--- config.mk ---
export PLATFORM = asap7
export DESIGN_NAME = clock_failover_ctrl
export DESIGN_NICKNAME = d
export VERILOG_FILES = /design/src/rtl/clock_failover_ctrl.sv
export SDC_FILE = /design/constraint.sdc
export NUM_CORES = 1
export LEC_CHECK = 0
export BUFFER_PORTS_ARGS = -buffer_cell BUFx2_ASAP7_75t_R
export CORE_MARGIN = 2
export CORE_UTILIZATION = 61
export CORNER = TC
export CTS_BUF_LIST = BUFx4_ASAP7_75t_R BUFx8_ASAP7_75t_R
export DETAILED_ROUTE_END_ITERATION = 7
export MAX_ROUTING_LAYER = M5
export PLACE_DENSITY_LB_ADDON = 0.15
export SLEW_MARGIN = 15
export SYNTH_ARGS = -nofsm -noshare
export SYNTH_HDL_FRONTEND = slang
export SYNTH_SLANG_ARGS = --single-unit
--- constraint.sdc ---
# times in ps, capacitances in fF
create_clock -name aclk -period 780 [get_ports aclk]
set_input_delay 78 -clock aclk [delete_from_list [all_inputs] [get_ports aclk]]
set_output_delay 78 -clock aclk [all_outputs]
set_load 1 [all_outputs]
--- src/rtl/clock_failover_ctrl.sv ---
// Purpose: clock-health monitor and rate-limited select generator for the glitchless clock mux.
// Latency: heartbeat edge detected 3 aclk edges after hbN_in changes; selection follows health/manual changes by 1 cycle.
// Backpressure: none; after each switch, requests are ignored for HOLDOFF_CYCLES cycles.
module clock_failover_ctrl #(
  parameter int WINDOW_CYCLES  = 1024,
  parameter int MIN_EDGES      = 4,
  parameter int HOLDOFF_CYCLES = 256
) (
  input  logic aclk,
  input  logic aresetn,
  input  logic hb1_in,
  input  logic hb2_in,
  input  logic manual_en_in,
  input  logic manual_sel_in,
  output logic selection,
  output logic clk1_ok,
  output logic clk2_ok,
  output logic no_clock,
  output logic switch_pulse
);

  localparam int WW = $clog2(WINDOW_CYCLES);
  localparam int EW = $clog2(MIN_EDGES + 1);
  localparam int HW = (HOLDOFF_CYCLES > 1) ? $clog2(HOLDOFF_CYCLES) : 1;

  localparam logic [WW-1:0] WIN_LAST  = WW'(WINDOW_CYCLES - 1);
  localparam logic [EW-1:0] EDGE_SAT  = EW'(MIN_EDGES);
  localparam logic [EW:0]   EDGE_MIN  = (EW + 1)'(MIN_EDGES);
  localparam logic [HW-1:0] HOLD_LOAD = HW'(HOLDOFF_CYCLES - 1);

  typedef enum logic [1:0] {
    ST_INIT,
    ST_ON1,
    ST_ON2,
    ST_HOLD
  } state_t;

  // Heartbeat pipelines: [0],[1] synchronize, [2] is the delayed copy used for edge detection.
  logic [2:0] hb1_sr;
  logic [2:0] hb2_sr;
  logic       edge1;
  logic       edge2;

  logic [WW-1:0] win_cnt;
  logic          win_term;
  logic          window_done;

  logic [EW-1:0] ecnt1;
  logic [EW-1:0] ecnt2;
  logic [EW:0]   tot1;
  logic [EW:0]   tot2;

  logic          man_en_q;
  logic          man_sel_q;

  state_t        state;
  state_t        state_nxt;
  logic [HW-1:0] hold_cnt;
  logic [HW-1:0] hold_nxt;
  logic          sel_nxt;
  logic          pulse_nxt;
  logic          tgt;
  logic          want_switch;
  logic          do_switch;

  assign edge1    = hb1_sr[1] ^ hb1_sr[2];
  assign edge2    = hb2_sr[1] ^ hb2_sr[2];
  assign win_term = (win_cnt == WIN_LAST);

  // An edge on the terminal cycle still counts toward the window being closed.
  assign tot1 = {1'b0, ecnt1} + {{EW{1'b0}}, edge1};
  assign tot2 = {1'b0, ecnt2} + {{EW{1'b0}}, edge2};

  // Synchronize both heartbeat toggles into the aclk domain.
  always_ff @(posedge aclk or negedge aresetn) begin
    if (!aresetn) begin
      hb1_sr <= '0;
      hb2_sr <= '0;
    end else begin
      hb1_sr <= {hb1_sr[1:0], hb1_in};
      hb2_sr <= {hb2_sr[1:0], hb2_in};
    end
  end

  // Free-running measurement window; window_done latches after the first close.
  always_ff @(posedge aclk or negedge aresetn) begin
    if (!aresetn) begin
      win_cnt     <= '0;
      window_done <= 1'b0;
    end else if (win_term) begin
      win_cnt     <= '0;
      window_done <= 1'b1;
    end else begin
      win_cnt     <= win_cnt + WW'(1);
    end
  end

  // Saturating edge counters; health is latched and counters cleared at window close.
  always_ff @(posedge aclk or negedge aresetn) begin
    if (!aresetn) begin
      ecnt1   <= '0;
      ecnt2   <= '0;
      clk1_ok <= 1'b0;
      clk2_ok <= 1'b0;
    end else if (win_term) begin
      ecnt1   <= '0;
      ecnt2   <= '0;
      clk1_ok <= (tot1 >= EDGE_MIN);
      clk2_ok <= (tot2 >= EDGE_MIN);
    end else begin
      if (edge1 && (ecnt1 != EDGE_SAT)) ecnt1 <= ecnt1 + EW'(1);
      if (edge2 && (ecnt2 != EDGE_SAT)) ecnt2 <= ecnt2 + EW'(1);
    end
  end

  // Both-clocks-lost flag, one cycle behind the health bits; manual inputs registered once.
  always_ff @(posedge aclk or negedge aresetn) begin
    if (!aresetn) begin
      no_clock  <= 1'b0;
      man_en_q  <= 1'b0;
      man_sel_q <= 1'b0;
    end else begin
      no_clock  <= window_done & ~clk1_ok & ~clk2_ok;
      man_en_q  <= manual_en_in;
      man_sel_q <= manual_sel_in;
    end
  end

  // Selection FSM state, holdoff counter and registered outputs.
  always_ff @(posedge aclk or negedge aresetn) begin
    if (!aresetn) begin
      state        <= ST_INIT;
      hold_cnt     <= '0;
      selection    <= 1'b0;
      switch_pulse <= 1'b0;
    end else begin
      state        <= state_nxt;
      hold_cnt     <= hold_nxt;
      selection    <= sel_nxt;
      switch_pulse <= pulse_nxt;
    end
  end

  // Target choice and next-state logic. When the holdoff expires a still-valid
  // request is taken in the same cycle, so selection stays put exactly
  // HOLDOFF_CYCLES cycles after each switch.
  always_comb begin
    state_nxt = state;
    hold_nxt  = hold_cnt;
    sel_nxt   = selection;
    pulse_nxt = 1'b0;
    do_switch = 1'b0;

    if (man_en_q)      tgt = man_sel_q;
    else if (clk1_ok)  tgt = 1'b0;
    else if (clk2_ok)  tgt = 1'b1;
    else               tgt = selection;

    want_switch = (tgt != selection) && (tgt ? clk2_ok : clk1_ok);

    case (state)
      ST_INIT: begin
        sel_nxt = 1'b0;
        if (win_term) state_nxt = ST_ON1;
      end
      ST_ON1, ST_ON2: begin
        do_switch = want_switch;
      end
      ST_HOLD: begin
        if (hold_cnt != '0)   hold_nxt  = hold_cnt - HW'(1);
        else if (want_switch) do_switch = 1'b1;
        else                  state_nxt = selection ? ST_ON2 : ST_ON1;
      end
      default: state_nxt = ST_INIT;
    endcase

    if (do_switch) begin
      sel_nxt   = tgt;
      pulse_nxt = 1'b1;
      hold_nxt  = HOLD_LOAD;
      state_nxt = ST_HOLD;
    end
  end

endmodule

### Word level (Yosys, flattened, before mapping)

Index checks and enable logic that the tools add are counted.

* output and inout port bits: 5
* register bits after elaboration: 40
* input port bits: 6

* add/subtract/negate cells: 6
* magnitude comparators: 2
* equal/unequal tests: 10
* bitwise operators: 6
* reductions and logical operators: 14
* multiplexer cells: 24

Operators with widths (number)
* 8-bit two-way mux: 3
* 3-bit inequality test (second input constant): 5
* 3-bit two-way mux: 4
* 10-bit by 1-bit adder with 10-bit output (second input constant): 1
* 10-bit equality test (second input constant): 1
* 10-bit two-way mux: 1
* 2-bit two-way mux: 5
* 2-bit nonzero test: 5
* 1-bit two-way mux: 9
* 3-bit by 1-bit adder with 4-bit output: 2
* 4-bit by 3-bit >= comparator with 1-bit output (second input constant): 2
* 8-bit nonzero test: 1
* 8-bit by 1-bit subtractor with 8-bit output (second input constant): 1
* 3-bit by 1-bit adder with 3-bit output (second input constant): 2
* 2-bit equality test (second input constant): 2
* 2-bit one-hot mux with 2 select lines: 1
* 4-bit AND reduction: 1
* 1-bit logical AND: 3
* 3-bit nonzero test: 1
* 1-bit AND: 2
* 2-bit by 1-bit equality test with 1-bit output (second input constant): 1
* 2-bit zero test: 1
* 1-bit NOT: 2
* 1-bit one-hot mux with 2 select lines: 1
* other kinds (4): 5

### Longest topological paths before layout

Gate-level depths: netlist (run 1).

* depth after elaboration: 10
* gate-level depth with buffers: 6
* gate-level depth less buffers: 4

### Least setup slack after synthesis (run 1)

OpenSTA, ideal clock, no wires.

* path kind: flip-flop to flip-flop
* start point: register win_cnt[0]
* end point: register clk1_ok
* arrival: 240.0 ps
* data required time: 761.2 ps
* path slack: 521.3 ps
* buffers on the path: 1
* clock period less this slack: 258.7 ps
* stages on the path, launching flop included: 6
* path through: DFFASRHQNx1 > OR4x2 > OR4x1 > BUFx6f > NAND2x1 > OA21x2

* word-level cells in the longest chain between the ends: 1

RTL lines
* from (decl): RTL line 44 `logic [WW-1:0] win_cnt;`
* from (signal assigned): RTL line 94 `win_cnt <= win_cnt + WW'(1);`
* 10-bit equality test: RTL line 68 `assign win_term = (win_cnt == WIN_LAST);`
* to (signal assigned): RTL line 108 `clk1_ok <= (tot1 >= EDGE_MIN);`
* to (decl): RTL line 16 `output logic clk1_ok,`

Every way passes these cells.
A chain may end at the register's enable or synchronous reset.

### Worst setup path in the final report (run 1)

* start point: register win_cnt[0]
* end point: register clk2_ok

* word-level cells in the longest chain between the ends: 1

RTL lines
* 10-bit equality test: RTL line 68
* to (signal assigned): RTL line 109 `clk2_ok <= (tot2 >= EDGE_MIN);`
* to (decl): RTL line 17 `output logic clk2_ok,`

Every way passes these cells.

==> results of run 1 <==
## layout make-up
class,instances,area (um2),share of cell area
Timing Repair Buffer,10,0.7290,0.02365
Sequential cell,40,15.16,0.4920
Tie cell,40,1.750,0.05676
Clock buffer,6,0.6853,0.02223
Tap cell,46,1.341,0.04352
Multi-Input combinational cell,95,10.21,0.3311
Inverter,19,0.8311,0.02696
Clock inverter,2,0.1166,0.003784
## cell families after synthesis
family,after synthesis
compound gates,33
flops,40
buf+inv,22
other cells,1
simple gates,50
xor+xnor,12
## stage by stage
stage                 util  area [um2]  total power, mW
finish              0.7596       30.82           0.1077
global route        0.7596       30.82           0.1112
CTS                 0.7596       30.82           0.1079
detailed placement  0.7398       30.02          0.07320
global placement    0.7398       30.02          0.07267
floorplan                -       28.39          0.07008
## power by group through the flow
stage               clock (mW)  sequential, mW  combinational (mW)
global placement             0          0.0556              0.0171
global route            0.0378          0.0552              0.0182
CTS                     0.0359          0.0546              0.0173
floorplan                    0          0.0552              0.0149
finish                  0.0357          0.0546              0.0174
detailed placement           0          0.0560              0.0172
## how the worst max path moves through the flow
stage / from / to
after floorplan: win_cnt[0] / clk1_ok
after global placement: win_cnt[0] / clk1_ok
after detailed placement: win_cnt[0] / clk1_ok
after CTS: win_cnt[0] / clk2_ok
after global routing: win_cnt[0] / clk1_ok
final: win_cnt[0] / clk2_ok
## flip-flops by register name (all words and copies together), names as in the netlist
signal        cells
no_clock          1
ecnt2             3
ecnt1             3
man_sel_q         1
hold_cnt          8
switch_pulse      1
win_cnt          10
clk1_ok           1
clk2_ok           1
selection         1
hb1_sr            3
window_done       1
man_en_q          1
state             2
hb2_sr            3
## Yosys cell counts
master	count	area [um2]
OR4x1	3	0.3062
AND2x2	4	0.3499
BUFx6f	3	0.4374
AO21x1	4	0.3499
OA21x2	5	0.5103
AO21x2	5	0.5103
TIEHIx1	1	0.04374
OR4x2	1	0.1166
INVx1	19	0.8311
NAND2x1	10	0.8748
OR2x6	1	0.1750
OAI22x1	1	0.1458
OR3x1	11	0.9623
XOR2x2	8	1.283
AND4x1	2	0.2041
DFFASRHQNx1	40	15.16
OAI21x1	10	1.166
AOI21x1	1	0.1166
OA22x2	1	0.1458
OA211x2	6	0.6998
NAND3x1	1	0.1604
OR2x2	6	0.5249
NOR2x1	5	0.4374
XNOR2x2	4	0.6415
AND3x1	6	0.5249
## per-layer routing
metal  vias to the layer above  track usage
M1                         587            -
M2                         856      0.08523
M3                          63      0.08718
M4                          12      0.02053
M5                           0     0.008145
M6                           0            -
M7                           -            -
## cells in the final DEF (no fill, tap or decap), types with 6 or more instances in the layout
| cell type | Yosys | layout |
|---|---|---|
| OR3x1 | 11 | 11 |
| XOR2x2 | 8 | 8 |
| OA211x2 | 6 | 6 |
| INVx1 | 19 | 19 |
| DFFASRHQNx1 | 40 | 40 |
| OR2x2 | 6 | 6 |
| BUFx2 | 0 | 10 |
| TIEHIx1 | 1 | 40 |
| AND3x1 | 6 | 6 |
| OAI21x1 | 10 | 10 |
| NAND2x1 | 10 | 10 |
## critical path: cells and delay by family (launching register included)
family             cells  cell delay (ps)
DFF                    1               80
and+or+nand+nor        3              160
AOI/OAI and AO/OA      1               24
==> results.cfg, run 1 <==
[floorplanning]
die_area_um2 = 112.6
initial_utilization = 0.6576
core_area_um2 = 40.58
die_w_um = 10.61
num_rows = 23
die_h_um = 10.61
io_pins = 11

[route]
m4_length_um = 28
ant_nets = 0
drc = 0
drt-m2-wl_um = 131
routedWlPerCell_um = 1.411
first_pass_iters = 2
via_per_inst = 5.884
routed-wl-m3_um = 197
vias = 1518
wirelength_um = 364
first_iter_violations = 33
maxUsedRoutingLayer = M5

[power_and_ir_drop]
p_sw_mw = 0.03285
p_int_mw = 0.07483
total_leakage_power_nw = 21.87
power_density_nw_per_um2 = 3494
ir_worst_vdd_mv = 1.205
p_seq_frac = 0.507
p_sw_frac = 0.3050
combPwrFrac = 0.161
power_frac_clock = 0.331

[worst_hold_path]
hp-class = in -> reg
holdPathEnd = hb1_sr[0]
hold_start = hb1_in
min_path_cells = 1

[timing]
hold_ws_ps = 20.43
rsz0062_at_grt = false
clock_skew_ps = 3.492
fin_setup_tns_ps = 0
worst_slew_pin_slew_ps = 177.0
setup_viol = 0
slew_headroom = 0.4470
fin_crit_ps = 281.4
post-route-period-util = 0.3608
hold_viol_final = 0
fmax_mhz = 3553
worst_slack_ps = 498.6
finalMaxSlewViolations = 0

[setup_path]
critPathRequiredTime_ps = 818
cp-start-kind = flop
endpoint_kind = flop
r2r-start = win_cnt[0]
critical_path_peak_fanout = 12
arrival_ps = 320
path_class = reg -> reg
crit_path_max_incr_delay_ps = 80
reg2reg_to = clk2_ok
reg2reg_depth = 4
r2r_slack_ps = 499
slowest_stage = DFFASRHQNx1
path_cells = OR4x2 -> OR4x1 -> NAND2x1 -> OA21x2

[global_routing]
grt_max_degree = 41
grt_pass1_vias = 1451
grt_pass1_wl_um = 619
track_usage = 0.05399
grt_overflow = 0

[clock_tree]
clk_path_buf_depth = 2
clock_latency_ps = 55
ctsRootBufferMaster = BUFx4
cts_setup_buffers = 0
cts.hold.buffers_added = 0
cts_made_buffers = 5
cts_tree = built
cts_num_sinks = 40
h-tree-depth = 2
clk_pin_slew_ps = 24
cts_resized = 0

[synthesis]
synth_comb_area_leader = simple AND/OR/NAND/NOR gates
synth_adder_area_share = 0
synth_cell_type_count = 25
synth_xor_area_frac = 0.07213
ys_ff_latch = 40
yosysWarnings = 1
seq_area_frac_synth = 0.5683
synthSimpleGateAreaFrac = 0.1738
syn_area_per_cell_um2 = 0.1689
syn-cell-area_um2 = 26.68
syn_inst = 158
synth_compound_area_frac = 0.1366

[status]
status = completed

[layout]
drive_gt1_frac = 0.2783
nets = 217
area_delta_synth_final_pct = 15.52
fin_cells = 258
antenna_cells = 0
fillers = 195

[place]
port_buffers = 10
globalplace.congestion = 0.5667
pre_cts_ws_ps = 502.0
dp_cells = 250
dp_hpwl_um = 274.5

[run]
max_cap_violations = 0
(Power assumes the default switching activity.)
==> run 2: changes to the inputs <==
--- a/config.mk
+++ b/config.mk
@@ -7,7 +7,7 @@
 export LEC_CHECK = 0
 export BUFFER_PORTS_ARGS = -buffer_cell BUFx2_ASAP7_75t_R
 export CORE_MARGIN = 2
-export CORE_UTILIZATION = 61
+export CORE_UTILIZATION = 56
 export CORNER = TC
 export CTS_BUF_LIST = BUFx4_ASAP7_75t_R BUFx8_ASAP7_75t_R
 export DETAILED_ROUTE_END_ITERATION = 7
==> constraint.sdc (replaced) <==
# times in ps, capacitances in fF
create_clock -name aclk -period 250 [get_ports aclk]
set_input_delay 25 -clock aclk [delete_from_list [all_inputs] [get_ports aclk]]
set_output_delay 25 -clock aclk [all_outputs]
set_load 1 [all_outputs]
==> results.cfg, run 2 (synthesis gave the netlist of run 1 again) <==
[status]
status = finished with violations
violations = negative hold slack

[clock_tree]
clock_latency_ps = 55
cts_made_buffers = 5
h-tree-depth = 2
clk_pin_slew_ps = 22
ctsRootBufferMaster = BUFx4
cts_num_sinks = 40
clk_path_buf_depth = 2
cts_tree = built

[timing]
setup_viol = 0
hold_ws_ps = -0.5525
rsz0062_at_grt = false
fmax_mhz = 4166
finalMaxSlewViolations = 0
worst_slew_pin_slew_ps = 173.9
hold_viol_final = 1
fin_crit_ps = 240.1
clock_skew_ps = 3.415
post-route-period-util = 0.9602
fin_setup_tns_ps = 0
slew_headroom = 0.4565

[power_and_ir_drop]
total_leakage_power_nw = 25.68
p_sw_mw = 0.1010
combPwrFrac = 0.174
p_seq_frac = 0.519
power_frac_clock = 0.307
ir_worst_vdd_mv = 3.270
p_sw_frac = 0.3069
power_density_nw_per_um2 = 10030
p_int_mw = 0.2281

[route]
drt-m2-wl_um = 142
vias = 1641
via_per_inst = 5.778
routed-wl-m3_um = 210
wirelength_um = 400
ant_nets = 0
maxUsedRoutingLayer = M5
drc = 0
first_iter_violations = 50
m4_length_um = 38
routedWlPerCell_um = 1.408
first_pass_iters = 3

[worst_hold_path]
hp-class = in -> async

[floorplanning]
initial_utilization = 0.6051
die_area_um2 = 118.9
die_w_um = 10.90
die_h_um = 10.90
num_rows = 24
io_pins = 11
core_area_um2 = 44.09

[global_routing]
grt_max_degree = 41
grt_overflow = 0
grt_pass1_wl_um = 697
track_usage = 0.05732
grt_pass1_vias = 1610

[place]
port_buffers = 10
globalplace.congestion = 0.6172
dp_cells = 268
dp_hpwl_um = 301.6

[layout]
utilization = 0.7444
largest_register_ffs = 10
layout_common_cells = DFFASRHQNx1, TIEHIx1, INVx1, BUFx2, BUFx3
reg.largest.list = win_cnt (10), hold_cnt (8)
area_delta_synth_final_pct = 23.01
antenna_cells = 0
multi_input_area_um2 = 10.22
drive_gt1_frac = 0.3559
nets = 242
regMostFlops = win_cnt
fillers = 206
seq_area_um2 = 15.16
fin_cells = 284

[setup_path]
critical_path_peak_fanout = 7
r2r_slack_ps = 10
arrival_ps = 291
path_class = reg -> reg
reg2reg_to = clk1_ok
reg2reg_depth = 4
cp-start-kind = flop
r2r-start = win_cnt[4]
endpoint_kind = flop
critPathRequiredTime_ps = 301

[run]
max_cap_violations = 0
## run 2: worst max-delay path, stage by stage, from the launching register on
cell and delay, ps:
DFFASRHQNx1 66, OR4x1 51, OR4x2 61, BUFx3 31, OA21x2 25
## run 2: through the flow
| step | area (um2) | setup WS (ps) | power, mW |
|---|---|---|---|
| 2_1_floorplan | 28.39 | -8.749 | 0.2186 |
| 3_3_place_gp | 31.48 | 15.98 | 0.2271 |
| 3_5_place_dp | 31.48 | 9.282 | 0.2288 |
| 4_1_cts | 32.73 | 5.526 | 0.3297 |
| 5_1_grt | 32.82 | 4.562 | 0.3416 |
| 6_report | 32.82 | 9.948 | 0.3292 |
## run 2: layout make-up
| cell class | instances | share of cell area |
|---|---|---|
| clock inverter | 1 | 0.001777 |
| clock buffer | 6 | 0.01866 |
| sequential | 40 | 0.4620 |
| tie | 40 | 0.05331 |
| tap | 48 | 0.04265 |
| multi-input combinational | 95 | 0.3114 |
| inverter | 19 | 0.02532 |
| timing repair buffer | 35 | 0.08485 |
## run 2: power by group through the flow
stage          clock network [mW]  logic [mW]  registers (mW)
5_1_grt                     0.109      0.0604           0.172
4_1_cts                     0.102      0.0568           0.171
3_5_place_dp                    0      0.0537           0.175
6_report                    0.101      0.0573           0.171
2_1_floorplan                   0      0.0463           0.172
3_3_place_gp                    0      0.0537           0.173
## run 2: repair_timing
item,CTS,global route
endpoints found under the hold margin,4,1
setup endpoints to repair,0,1
gates resized for setup,0,1
setup buffers,0,0
hold buffers,8,1
## run 2: worst max path at each step
stage,startpoint,endpoint
detailed placement,win_cnt[4],clk1_ok
global placement,win_cnt[3],clk1_ok
global route,hold_cnt[2],selection
floorplan,win_cnt[0],clk1_ok
CTS,win_cnt[4],clk1_ok
finish,win_cnt[4],clk1_ok
## run 2: routing by layer
layer | track usage | vias up
M1 | - | 636
M2 | 0.08676 | 919
M3 | 0.09422 | 77
M4 | 0.02092 | 9
M5 | 0.01125 | 0
M6 | - | 0
M7 | - | -
==> run 3: changes to the inputs <==
--- a/config.mk
+++ b/config.mk
@@ -5,12 +5,11 @@
 export SDC_FILE = /design/constraint.sdc
 export NUM_CORES = 1
 export LEC_CHECK = 0
-export BUFFER_PORTS_ARGS = -buffer_cell BUFx2_ASAP7_75t_R
 export CORE_MARGIN = 2
 export CORE_UTILIZATION = 56
 export CORNER = TC
-export CTS_BUF_LIST = BUFx4_ASAP7_75t_R BUFx8_ASAP7_75t_R
 export DETAILED_ROUTE_END_ITERATION = 7
+export DONT_BUFFER_PORTS = 1
 export MAX_ROUTING_LAYER = M5
 export PLACE_DENSITY_LB_ADDON = 0.15
 export SLEW_MARGIN = 15
==> results.cfg, run 3 (synthesis gave the netlist of run 1 again) <==
[status]
status = finished with violations
violations = negative hold slack

[route]
first_pass_iters = 4
drc = 0
vias = 1630
wirelength_um = 392
first_iter_violations = 41
ant_nets = 0
routedWlPerCell_um = 1.390
via_per_inst = 5.780
drt-m2-wl_um = 135
routed-wl-m3_um = 201
m4_length_um = 43

[setup_path]
crit_path_max_incr_delay_ps = 70
critPathRequiredTime_ps = 299
arrival_ps = 291
r2r_slack_ps = 8
r2r-start = win_cnt[3]
path_cells = OR4x2 -> OR4x1 -> BUFx3 -> OA21x2
cp-start-kind = flop
endpoint_kind = flop
reg2reg_to = clk2_ok
critical_path_peak_fanout = 8
path_class = reg -> reg
slowest_stage = DFFASRHQNx1
reg2reg_depth = 4

[power_and_ir_drop]
total_leakage_power_nw = 25.11
power_frac_clock = 0.298
p_seq_frac = 0.522
p_sw_frac = 0.3092
p_sw_mw = 0.1007
ir_worst_vdd_mv = 2.437
total_power_mw = 0.3255
power_density_nw_per_um2 = 9976
combPwrFrac = 0.180
p_int_mw = 0.2248

[timing]
post-route-period-util = 0.9669
finalMaxSlewViolations = 0
setup_viol = 0
rsz0062_at_grt = false
clock_skew_ps = 4.998
hold_viol_final = 10
fmax_mhz = 4137
fin_crit_ps = 241.7
worst_slew_pin_slew_ps = 168.0
hold_ws_ps = -2.211
fin_setup_tns_ps = 0
slew_headroom = 0.4752

[layout]
layout_common_cells = DFFASRHQNx1, TIEHIx1, BUFx2, INVx1, BUFx3
largest_register_ffs = 10
antenna_cells = 0
fillers = 204
drive_gt1_frac = 0.3462
regMostFlops = win_cnt
area_delta_synth_final_pct = 22.30
final_area_um2 = 32.63
nets = 240
reg.largest.list = win_cnt (10), hold_cnt (8)

[worst_hold_path]
hp-class = in -> async

[floorplanning]
die_area_um2 = 118.9
initial_utilization = 0.6051
die_w_um = 10.90
die_h_um = 10.90
io_pins = 11
num_rows = 24
core_area_um2 = 44.09

[clock_tree]
cts_made_buffers = 5
cts_setup_buffers = 0
clk_pin_slew_ps = 34
clock_latency_ps = 53
ctsRootBufferMaster = BUFx2
h-tree-depth = 2
cts_num_sinks = 40
cts_resized = 0
cts_tree = built
clk_path_buf_depth = 2
cts.hold.buffers_added = 14

[run]
max_cap_violations = 0

[place]
post_dp_cell_area_um2 = 30.75
port_buffers = 0
dp_hpwl_um = 294.5
globalplace.congestion = 0.5861

[global_routing]
track_usage = 0.05652
grt_pass1_vias = 1606
grt_overflow = 0
grt_pass1_wl_um = 691
grt_max_degree = 41
-- run 3: changes by cell type in the layout (fill, tap and decap cells not counted) --
cell / delta
BUFx10: +1
BUFx2: +4
BUFx4: -6
INVx2: -1
OR4x1: +1
OR4x2: -1
-- run 3: power groups by stage --
stage | registers, mW | clock network (mW) | logic [mW]
floorplan | 0.172 | 0 | 0.0463
global placement | 0.173 | 0 | 0.0490
detailed placement | 0.174 | 0 | 0.0501
CTS | 0.170 | 0.0983 | 0.0574
global route | 0.171 | 0.104 | 0.0619
finish | 0.170 | 0.0970 | 0.0587
-- run 3: worst max-delay path by stage --
stage                         end        from  slack, ps  cells past startpoint
final                     clk2_ok  win_cnt[3]          8                      4
after floorplan           clk1_ok  win_cnt[0]         -9                      5
after global placement    clk2_ok  win_cnt[3]         19                      4
after detailed placement  clk2_ok  win_cnt[3]         14                      4
after global routing      clk1_ok  win_cnt[3]          2                      4
after CTS                 clk2_ok  win_cnt[3]          9                      4
-- run 3: metal layers --
metal | global-route usage | up-vias | part of all wire
M3 | 0.08815 | 76 | 0.51
M6 | - | 0 | 0
M4 | 0.01859 | 11 | 0.11
M1 | - | 632 | -
M2 | 0.08605 | 911 | 0.34
M7 | - | - | 0
M5 | 0.01909 | 0 | 0.031
-- run 3: critical path, delay by kind of cell, from the launching register on --
kind / cells / cell delay (ps)
compound gates: 1 / 25
buf+inv: 1 / 35
flops: 1 / 70
simple gates: 2 / 108
-- run 3: through the flow --
stage | std cells | setup WS (ps) | util
2_1_floorplan | 197 | -8.749 | -
3_3_place_gp | 258 | 19.20 | 0.6974
3_5_place_dp | 258 | 14.00 | 0.6974
4_1_cts | 279 | 8.813 | 0.7351
5_1_grt | 282 | 2.278 | 0.7401
6_report | 282 | 8.281 | 0.7401
-- run 3: final cells by class --
type	instances	area, um2	area share
flip-flops and latches	40	15.16	0.4647
multi-input cells	95	10.21	0.3128
repair buffers	33	2.639	0.08088
tie cells	40	1.750	0.05362
well taps	48	1.400	0.04290
inverters	19	0.8311	0.02547
clock buffers	7	0.6415	0.01966
